==> src/rtl/mul_sequencer.sv <==
// rtl/mul_sequencer.sv - iterative shift-add multiply sequencer for the EX stage
//
// Replaces the single-cycle multiplier with a BITS_PER_CYCLE-radix shift-add
// loop and holds the pipeline until the low 32 product bits are ready.
// Vectors use [0:31] ordering: bit 0 is the MSB, bit 31 the LSB.
//
// Ports:
//   clk       in   rising-edge clock
//   reset     in   asynchronous active-low reset
//   start     in   valid mul instruction present in EX
//   signedOp  in   1 = two's complement multiply, 0 = unsigned
//   opA       in   multiplicand [0:31]
//   opB       in   multiplier   [0:31]
//   flush     in   squash the in-flight operation
//   stall     out  freeze IF/ID/EX pipeline registers
//   busy      out  sequencer not idle
//   done      out  one-cycle pulse, product valid
//   product   out  low 32 bits of opA*opB [0:31]

module mul_sequencer #(
  parameter int BITS_PER_CYCLE = 2
) (
  input  logic        clk,
  input  logic        reset,
  input  logic        start,
  input  logic        signedOp,
  input  logic [0:31] opA,
  input  logic [0:31] opB,
  input  logic        flush,
  output logic        stall,
  output logic        busy,
  output logic        done,
  output logic [0:31] product
);

  localparam int         N        = 32 / BITS_PER_CYCLE;
  localparam logic [4:0] CNT_LOAD = 5'(N - 1);

  typedef enum logic [1:0] {
    S_IDLE = 2'd0,
    S_RUN  = 2'd1,
    S_DONE = 2'd2
  } state_t;

  state_t      r_state;
  state_t      w_state_nxt;

  logic [0:31] r_mcand;
  logic [0:31] r_mplier;
  logic [0:31] r_acc;
  logic [4:0]  r_cnt;
  logic        r_neg_res;
  logic [0:31] r_product;

  logic        w_capture;
  logic        w_step;
  logic        w_last;
  logic        w_stall;
  logic [0:31] w_mag_a;
  logic [0:31] w_mag_b;
  logic [0:31] w_partial;
  logic [0:31] w_acc_nxt;

  // Signed operands are reduced to magnitudes; 0x80000000 maps to itself,
  // which is 2^31 as an unsigned value and still yields correct low bits.
  assign w_mag_a = (signedOp && opA[0]) ? (~opA + 32'd1) : opA;
  assign w_mag_b = (signedOp && opB[0]) ? (~opB + 32'd1) : opB;

  // Partial product of the multiplicand with the k multiplier LSBs,
  // built as a sum of shifted copies (bit 31 is the LSB).
  always_comb begin
    w_partial = '0;
    for (int i = 0; i < BITS_PER_CYCLE; i++) begin
      if (r_mplier[31-i]) begin
        w_partial = w_partial + (r_mcand << i);
      end
    end
  end

  assign w_acc_nxt = r_acc + w_partial;

  always_ff @(posedge clk or negedge reset) begin
    if (!reset) begin
      r_state <= S_IDLE;
    end else begin
      r_state <= w_state_nxt;
    end
  end

  always_comb begin
    w_state_nxt = r_state;
    w_capture   = 1'b0;
    w_step      = 1'b0;
    w_last      = 1'b0;
    w_stall     = 1'b0;
    case (r_state)
      S_IDLE: begin
        if (start && !flush) begin
          w_capture   = 1'b1;
          w_stall     = 1'b1;
          w_state_nxt = S_RUN;
        end
      end
      S_RUN: begin
        w_stall = 1'b1;
        if (flush) begin
          w_state_nxt = S_IDLE;
        end else begin
          w_step = 1'b1;
          if (r_cnt == 5'd0) begin
            w_last      = 1'b1;
            w_state_nxt = S_DONE;
          end
        end
      end
      S_DONE: begin
        w_state_nxt = S_IDLE;
      end
      default: begin
        w_state_nxt = S_IDLE;
      end
    endcase
  end

  always_ff @(posedge clk or negedge reset) begin
    if (!reset) begin
      r_mcand   <= '0;
      r_mplier  <= '0;
      r_acc     <= '0;
      r_cnt     <= '0;
      r_neg_res <= 1'b0;
      r_product <= '0;
    end else begin
      if (w_capture) begin
        r_mcand   <= w_mag_a;
        r_mplier  <= w_mag_b;
        r_acc     <= '0;
        r_cnt     <= CNT_LOAD;
        r_neg_res <= signedOp & (opA[0] ^ opB[0]);
      end else if (w_step) begin
        r_mcand  <= r_mcand << BITS_PER_CYCLE;
        r_mplier <= r_mplier >> BITS_PER_CYCLE;
        r_acc    <= w_acc_nxt;
        r_cnt    <= r_cnt - 5'd1;
      end
      // Result is latched on the RUN->DONE edge so it is stable through DONE.
      if (w_last) begin
        r_product <= r_neg_res ? (~w_acc_nxt + 32'd1) : w_acc_nxt;
      end
    end
  end

  // Gated by reset so the pipeline is released while reset is held.
  assign stall   = reset & w_stall;
  assign busy    = (r_state != S_IDLE);
  assign done    = (r_state == S_DONE);
  assign product = r_product;

endmodule

==> config.mk <==
export PLATFORM = ihp-sg13g2
export DESIGN_NAME = mul_sequencer
export DESIGN_NICKNAME = d
export VERILOG_FILES = /design/src/rtl/mul_sequencer.sv
export SDC_FILE = /design/constraint.sdc
export NUM_CORES = 1
export LEC_CHECK = 0
export BUFFER_PORTS_ARGS = -buffer_cell sg13g2_buf_2
export CAP_MARGIN = 20
export CORE_MARGIN = 20
export CORE_UTILIZATION = 57
export CTS_BUF_LIST = sg13g2_buf_16
export DETAILED_ROUTE_END_ITERATION = 16
export HOLD_SLACK_MARGIN = 0.08
export PLACE_DENSITY = 0.83
export SLEW_MARGIN = 20
export SYNTH_ARGS = -nofsm -noshare
export SYNTH_HDL_FRONTEND = slang
export SYNTH_SLANG_ARGS = --single-unit
export TNS_END_PERCENT = 10
==> constraint.sdc <==
create_clock -name clk -period 3.4 [get_ports clk]
set_input_delay 0 -clock clk [delete_from_list [all_inputs] [get_ports clk]]
set_output_delay 0 -clock clk [all_outputs]
set_load 0.05 [all_outputs]
---- Word level (Yosys, flattened, before mapping) ----
Cells that the tools add are included.
word-level totals
  bits in registers ....................... 136
  input bits .............................. 69
  output and inout bits ................... 35
  logic and storage cells ................. 57
cells by class
  $add $sub $neg .......................... 6
  eq/ne operators ......................... 4
  multiplexer cells ....................... 25
  bitwise operators ....................... 6
  reductions and logical operators ........ 9
operators by type and width
  kind                     number
  $mux W32                 11
  $add A32 B1 Y32 const B  3
  $not A32 Y32             3
  $add A32 B32 Y32         2
  $mux W5                  2
  $mux W1                  7
  $mux W2                  3
  $logic_not A5 Y1         1
  $sub A5 B1 Y5 const B    1
  $pmux W2 S2              1
  $reduce_bool A2 Y1       2
  $logic_and A1 B1 Y1      3
  $ne A3 B3 Y1 const B     1
  $and A1 B1 Y1            2
  $eq A2 B1 Y1 const B     1
  $eq A2 B2 Y1 const B     1
  $logic_not A2 Y1         1
  $ne A2 B2 Y1 const B     1
  $pmux W1 S2              1
  $reduce_and A2 Y1        1
  $logic_not A1 Y1         1
  $xor A1 B1 Y1            1

---- Longest topological paths before layout ----
Gate-level depths: netlist of the first run.
  depth in word-level cells ............... 7
  gate-level depth with buffers ........... 29
  depth with buffers taken out ............ 20

---- Least setup slack after synthesis of the first run ----
Ideal clock, no wire load.
  path kind ............................... register -> register
  start point ............................. register r_mcand[27] (netlist name)
  end point ............................... register r_product (netlist bit product[1])
  library setup time ...................... 123 ps
  data arrival time ....................... 3220 ps
  required time ........................... 3277 ps
  path slack .............................. 57 ps
  cell stages (with the launch flop) ...... 28
  path buffers ............................ 7
  clock period less this slack ............ 3343 ps
  cell sequence ........................... dfrbpq_1 -> buf_16 -> buf_16 -> nand2b_1 -> a221oi_1 -> buf_2 -> nor3_1 -> buf_4 -> or3_1 -> buf_1 -> a21oi_1 -> mux2_1 -> mux2_1 -> buf_2 -> a21oi_1 -> o21ai_1 -> nand2_1 -> o21ai_1 -> buf_4 -> a221oi_1 -> nor3_2 -> xor2_1 -> and4_2 -> a21oi_2 -> nor4_2 -> nor2_1 -> xnor2_1 -> mux2_1
between the ends
  word-level cells in the longest chain between the ends .. 7
ends and longest elaborated chain
  what                    line  text
  start, declared         48    logic [0:31] r_mcand;
  start signal, assigned  135   r_mcand <= w_mag_a;
  start signal, assigned  141   r_mcand <= r_mcand << BITS_PER_CYCLE;
  $mux W32                74    if (r_mplier[31-i]) begin
  $add A32 B32 Y32        75    w_partial = w_partial + (r_mcand << i);
  $mux W32 (*)            74
  $add A32 B32 Y32 (*)    80    assign w_acc_nxt = r_acc + w_partial;
  $not A32 Y32            148   r_product <= r_neg_res ? (~w_acc_nxt + 32'd1) : w_acc_nxt;
  $add A32 B1 Y32         148
  $mux W32 (*)            148
  end signal, assigned    148
  end, declared           53    logic [0:31] r_product;
Every way passes the cells marked *; elsewhere a longest branch is shown, timed or not.
A chain may end at the register's enable or synchronous reset.

---- Final worst setup path of the first run ----
  start point ............................. register r_mplier[31] (netlist name)
  end point ............................... register r_product (netlist bit product[0])
between the ends
  word-level cells in the longest chain between the ends .. 7
ends and longest elaborated chain
  what                    line  text
  start, declared         49    logic [0:31] r_mplier;
  start signal, assigned  136   r_mplier <= w_mag_b;
  start signal, assigned  142   r_mplier <= r_mplier >> BITS_PER_CYCLE;
  $mux W32 (*)            74
  $add A32 B32 Y32        75
  $mux W32 (*)            74
  $add A32 B32 Y32 (*)    80
  $not A32 Y32            148
  $add A32 B1 Y32         148
  $mux W32 (*)            148
Marked as above.

==> results.toml, run 1 <==
[outcome]
run_status = "finished with violations"
failed_checks = "fanout limit, setup timing"

[place]
place_area_um2 = 25760
gp_congestion = 0.5581
placed_cells = 2174
dp_hpwl_mm = 41.70
io_buffers = 103

[die]
rows = 53
die_w_um = 245.2
initial_core_util_pct = 58.46
ios = 104
n_tap_cell = 0
dieArea_um2 = 60130
die_y_um = 245.2
core_um2 = 41060

[critical_path]
slowest_delay_ns = 0.26
ff2ff_path_depth = 27
path_common_cell = "o21ai_1"
cp-end-kind = "flip-flop"
critical_path_depth = 27
crit_family = "compound AO/OA/AOI/OAI gates"
cp_slowest_cell = "a221oi_1"
arrival_ns = 4.01
startpoint_type = "flip-flop"
critPathKind = "flip-flop to flip-flop"
cp_data_required_time_ns = 3.55
crit-reg2reg-capture = "product[0]"
ff2ff_setup_slack_ns = -0.46
cp_num_buf_inv = 7
cp_max_fo = 8
reg2reg_from = "r_mplier[31]"

[final_layout]
drive_gt1_share_pct = 11.68
design_area_um2 = 30440
stdcell_count = 2405
antenna_cells = 0
final.fill_count = 1719
post-route-util_pct = 74.13
area_growth_pct = 26.81
nets = 2468

[sta]
hold_viol_final = 0
setup_violations = 17
tightestPinTransition_ns = 0.7410
fmaxAchievable_mhz = 259.4
rsz0062_at_grt = "true"
finalWorstSetupSlack_ns = -0.4553
slew_headroom_pct = 70.45
layout_min_cycle_time_ns = 3.855
fanout_violations = 1
finalCritPeriodShare_pct = 113.4
skew_ns = 0.01536
slew_violations = 0

[power]
max-vdd-ir-drop_v = 0.006605
leakage_nw = 927.3
power_density_nw_per_um2 = 337.9

[yosys]
ys_seq_area_share_pct = 27.76
synth_cell_type_count = 37
synth_top_area_share_pct = 27.76
synth_ff_type = "dfrbpq_1"
synth_area_per_cell_um2 = 12.48
synth-xor-area-share_pct = 9.193
synth_area_um2 = 24000
yosys.area_share.simple_pct = 27.88
synth.area.mux_share_pct = 2.873
synth-warning-count = 1
synth_comb_area_leader = "simple AND/OR/NAND/NOR gates"
yosysTopAreaCell = "dfrbpq_1"
syn-instance-count = 1924
ys_ff_latch = 136
synth-compound-area-share_pct = 21.70
synth.net_count = 1993
synth_area_leaders = "dfrbpq_1, o21ai_1, nand2_1"

[global_routing]
grt_overflow_total = 0
antenna_found_initial = 0
grt_max_degree = 17
grt_pass1_vias = 15300
grt_util_all_layers_pct = 14.10
grt_pass1_wl_mm = 102.6

[detailed_routing]
drtPass1Iterations = 5
vias_per_cell = 6.933
drc_errors = 0
drt_iter0_drc = 1641
via_count = 16680
ant_nets = 0
drt-wirelength-per-cell_um = 28.01
drt-total-wl_mm = 67.37

[cts]
cts_tree = "done"
path_clk_slew_ns = 0.02
insertion_delay_ns = 0.30
ctsHtreeMaxLevel = 5
clk_path_buf_depth = 3
cts_made_buffers = 49
clockRootBuffer = "buf_16"
clock_sinks = 136

[min_path]
hp-class = "input pin to asynchronous set/reset pin"

[run]
maxCapViolations = 0
## power breakdown
group,total [mW],switching [mW],internal [mW]
Clock,2.89,0.800,2.09
Sequential,2.97,0.287,2.68
Combinational,4.43,2.54,1.89
Total,10.3,3.62,6.66
## final cells by class
cell class	count	area, um2	share of cell area, %
multi-input cells	1474	15040	49.42
repair buffers	667	6069	19.94
clock inverters	8	43.55	0.1431
flip-flops and latches	136	6670	21.91
clock buffers	49	2223	7.302
inverters	71	390.1	1.282
## Yosys cell counts (24+ instances only)
cell type / instances
dfrbpq_1: 136
buf_1: 182
buf_2: 34
nand3_1: 55
mux2_1: 38
a22oi_1: 52
a21oi_1: 104
a221oi_1: 42
inv_1: 70
and2_1: 59
nand4_1: 24
o21ai_1: 262
nand2_1: 255
xor2_1: 51
nand2b_1: 37
nor3_1: 73
xnor2_1: 101
nor2b_1: 26
nor2_1: 128
a21o_1: 47
## flip-flops by register name (all words and copies together) (netlist names)
register,flops
r_mcand,32
r_acc,32
r_neg_res,1
r_state,2
product,32
r_cnt,5
r_mplier,32
## logic make-up (layout without fill, tap and decap cells)
group / Yosys count / in the layout
and+or+nand+nor: 769 / 769
muxes: 38 / 38
AOI/OAI and AO/OA: 515 / 515
xor gates and xnor gates: 152 / 152
buffers and inverters: 314 / 795
DFF: 136 / 136
## per-stage QoR
stage	setup slack, ns	hold slack, ns	TNS (ns)	total power, mW
after floorplan	0.05709	0.09701	0	5.795
after global placement	-0.1604	0.2164	-0.6228	6.606
after detailed placement	-0.3771	0.2183	-2.540	6.766
after CTS	-0.1009	0.1237	-0.4541	9.943
after global routing	-0.6264	0.1191	-8.073	10.77
final	-0.4553	0.1538	-4.206	10.29
## worst max path at each step
stage	from	end	slack (ns)
5_1_grt	r_mcand[28]	product[0]	-0.63
4_1_cts	r_mcand[28]	product[0]	-0.10
3_3_place_gp	r_mcand[28]	product[1]	-0.16
3_5_place_dp	r_mcand[28]	product[0]	-0.38
2_1_floorplan	r_mcand[27]	product[1]	0.06
6_report	r_mplier[31]	product[0]	-0.46
## routing by layer
| metal | track usage, % | wire (um) | vias to the layer above |
|---|---|---|---|
| Metal1 | - | - | 7598 |
| Metal5 | 0 | 143 | - |
| Metal3 | 20.37 | 27700 | 1331 |
| Metal2 | 35.89 | 30990 | 7710 |
| Metal4 | 2.091 | 8545 | 36 |
## repair_timing
item                       in CTS  in global routing
hold buffers                   88                  0
gates resized for setup        35                 33
setup buffers                  62                 24
setup endpoints to repair      14                 35
pin swaps                      58                 42
hold endpoints to repair       66                  0
## cell usage in the layout (no fill, tap or decap), types with 52 or more instances in the layout
cell / count
buf_2: 157
nand3_1: 55
o21ai_1: 262
inv_1: 77
nand2_1: 252
dfrbpq_1: 132
buf_1: 412
nor2_1: 125
a22oi_1: 52
a21oi_1: 99
dlygate4sd3_1: 88
and2_1: 57
xnor2_1: 101
nor3_1: 62
No activity file was read; power rests on OpenSTA's default activity.
==> run 2: changes to the inputs <==
--- a/config.mk
+++ b/config.mk
@@ -8,11 +8,11 @@
 export BUFFER_PORTS_ARGS = -buffer_cell sg13g2_buf_2
 export CAP_MARGIN = 20
 export CORE_MARGIN = 20
-export CORE_UTILIZATION = 57
-export CTS_BUF_LIST = sg13g2_buf_16
+export CORE_UTILIZATION = 58
+export CTS_BUF_LIST = sg13g2_buf_4
 export DETAILED_ROUTE_END_ITERATION = 16
 export HOLD_SLACK_MARGIN = 0.08
-export PLACE_DENSITY = 0.83
+export PLACE_DENSITY = 0.84
 export SLEW_MARGIN = 20
 export SYNTH_ARGS = -nofsm -noshare
 export SYNTH_HDL_FRONTEND = slang
==> results.toml, run 2 (synthesis results as in run 1) <==
[outcome]
run_status = "finished with violations"
failed_checks = "fanout limit, setup timing"

[power]
power_frac_comb_pct = 52.6
power_frac_clock_pct = 12.0
power.share.sequential_pct = 35.4
p_sw_share_pct = 38.85
power_density_nw_per_um2 = 285.6
p_switching_mw = 3.280
max-vdd-ir-drop_v = 0.007918
finalPower_mw = 8.442
leakage_nw = 919.3
p_int_mw = 5.162

[sta]
hold_ws_ns = 0.2265
tightestPinTransition_ns = 0.4088
setup_violations = 18
hold_viol_final = 0
fmaxAchievable_mhz = 263.1
finalWorstSetupSlack_ns = -0.4014
slew_headroom_pct = 83.70
slew_violations = 0
skew_ns = 0.02198
layout_min_cycle_time_ns = 3.801
fanout_violations = 1
setup_tns_ns = -4.140
rsz0062_at_grt = "true"
finalCritPeriodShare_pct = 111.8

[final_layout]
antenna_cells = 0
mostFrequentLayoutCells = "buf_1, o21ai_1, nand2_1"
drive_gt1_share_pct = 11.24
final_common_cell = "buf_1"
post-route-util_pct = 72.68
area_growth_pct = 23.16
final.fill_count = 1789
nets = 2518

[critical_path]
reg2reg_from = "r_mplier[31]"
cp_slowest_cell = "nor4_1"
arrival_ns = 4.07
cp-end-kind = "flip-flop"
critPathKind = "flip-flop to flip-flop"
startpoint_type = "flip-flop"
path_common_cell = "buf_1"
slowest_delay_ns = 0.24
cp_data_required_time_ns = 3.67
crit_start = "r_mplier[31]"
cp_max_fo = 8

[die]
initial_core_util_pct = 59.01
ios = 104
die_w_um = 243.4
core_um2 = 40680
n_tap_cell = 0
die_y_um = 243.4
rows = 53
dieArea_um2 = 59260

[min_path]
min_from = "opB[1]"
hp-class = "input pin to flip-flop"

[global_routing]
grt_pass1_vias = 15360
grt_overflow_total = 0
antenna_found_initial = 0
grt_max_degree = 17
grt_util_all_layers_pct = 14.09
grt_pass1_wl_mm = 99.41

[detailed_routing]
wl_metal2_mm = 30.13
vias_per_cell = 6.805
wl_metal4_mm = 9.958
drc_errors = 0
drtPass1Iterations = 4
drt_iter0_drc = 1681
ant_nets = 0
drt-total-wl_mm = 66.83
via_count = 16710
wl_metal3_mm = 26.66
drt-wirelength-per-cell_um = 27.22

[cts]
cts_made_buffers = 49
clock_sinks = 136
path_clk_slew_ns = 0.05
clockRootBuffer = "buf_4"
clk_path_buf_depth = 3
cts_tree = "done"
insertion_delay_ns = 0.41
ctsHtreeMaxLevel = 5

[place]
dp_slack_ns = -0.2012
dp_hpwl_mm = 42.24
io_buffers = 103
gp_congestion = 0.5532

[run]
maxCapViolations = 0
[run 2: cell types whose count changed in the layout (fill, tap and decap cells not counted), moves of 4 or more]
cell	delta
buf_16	-49
buf_2	-4
nor3_1	+4
dfrbpq_2	+4
buf_8	+4
dlygate4sd3_1	+28
buf_4	+52
buf_1	+19
dfrbpq_1	-4
nor3_2	-4
[run 2: worst paths after layout]
kind / endpoint / slack, ns / depth (start not counted)
hold reg to reg: product[17] / 0.28 / 2
hold / removal: r_mplier[1] / 0.23 / 4
min in group asynchronous: r_cnt[3] / 0.36 / 3
max in group asynchronous: r_mcand[25] / 2.09 / 6
setup reg to reg: product[12] / -0.40 / 34
setup / recovery: product[12] / -0.40 / 34
[run 2: layer usage]
layer   share of wire (%)  GRT usage (%)  up-vias
Metal5               0.13              0        -
Metal4                 15          2.539       22
Metal3                 40          20.06     1374
Metal2                 45          35.79     7616
Metal1                  -              -     7694
[run 2: layout make-up]
class                           instances  area (um2)  share of cell area (%)
Clock inverter                          8       43.55                  0.1473
Clock buffer                           49       711.2                   2.406
Sequential cell                       136        6677                   22.59
Timing Repair Buffer                  717        6766                   22.89
Inverter                               71       390.1                   1.320
Multi-Input combinational cell       1474       14970                   50.65
[run 2: worst max-delay path, delay by kind of cell, from the launching register on]
| family | cells | cell delay, ns |
|---|---|---|
| AOI/OAI and AO/OA | 5 | 0.72 |
| xor gates and xnor gates | 2 | 0.19 |
| and+or+nand+nor | 9 | 1.06 |
| buffers and inverters | 18 | 1.47 |
| DFF | 1 | 0.21 |
[run 2: power groups by stage]
stage	Combinational, mW	Clock, mW	Sequential (mW)
6_report	4.44	1.02	2.99
3_5_place_dp	3.87	0	2.96
2_1_floorplan	3.02	0	2.77
5_1_grt	4.82	1.09	3.02
4_1_cts	4.12	0.985	2.95
3_3_place_gp	3.71	0	2.94
[run 2: through the flow]
stage	cells	instance area, um2
floorplan	1924	24000
global placement	2199	25990
detailed placement	2199	25990
CTS	2428	29150
global route	2455	29560
finish	2455	29560
[run 2: what timing repair did]
item,CTS,global route
hold endpoints to repair,83,0
setup buffers,56,28
setup endpoints to repair,7,33
pin swaps,52,42
resized for setup,26,40
hold buffers,116,0
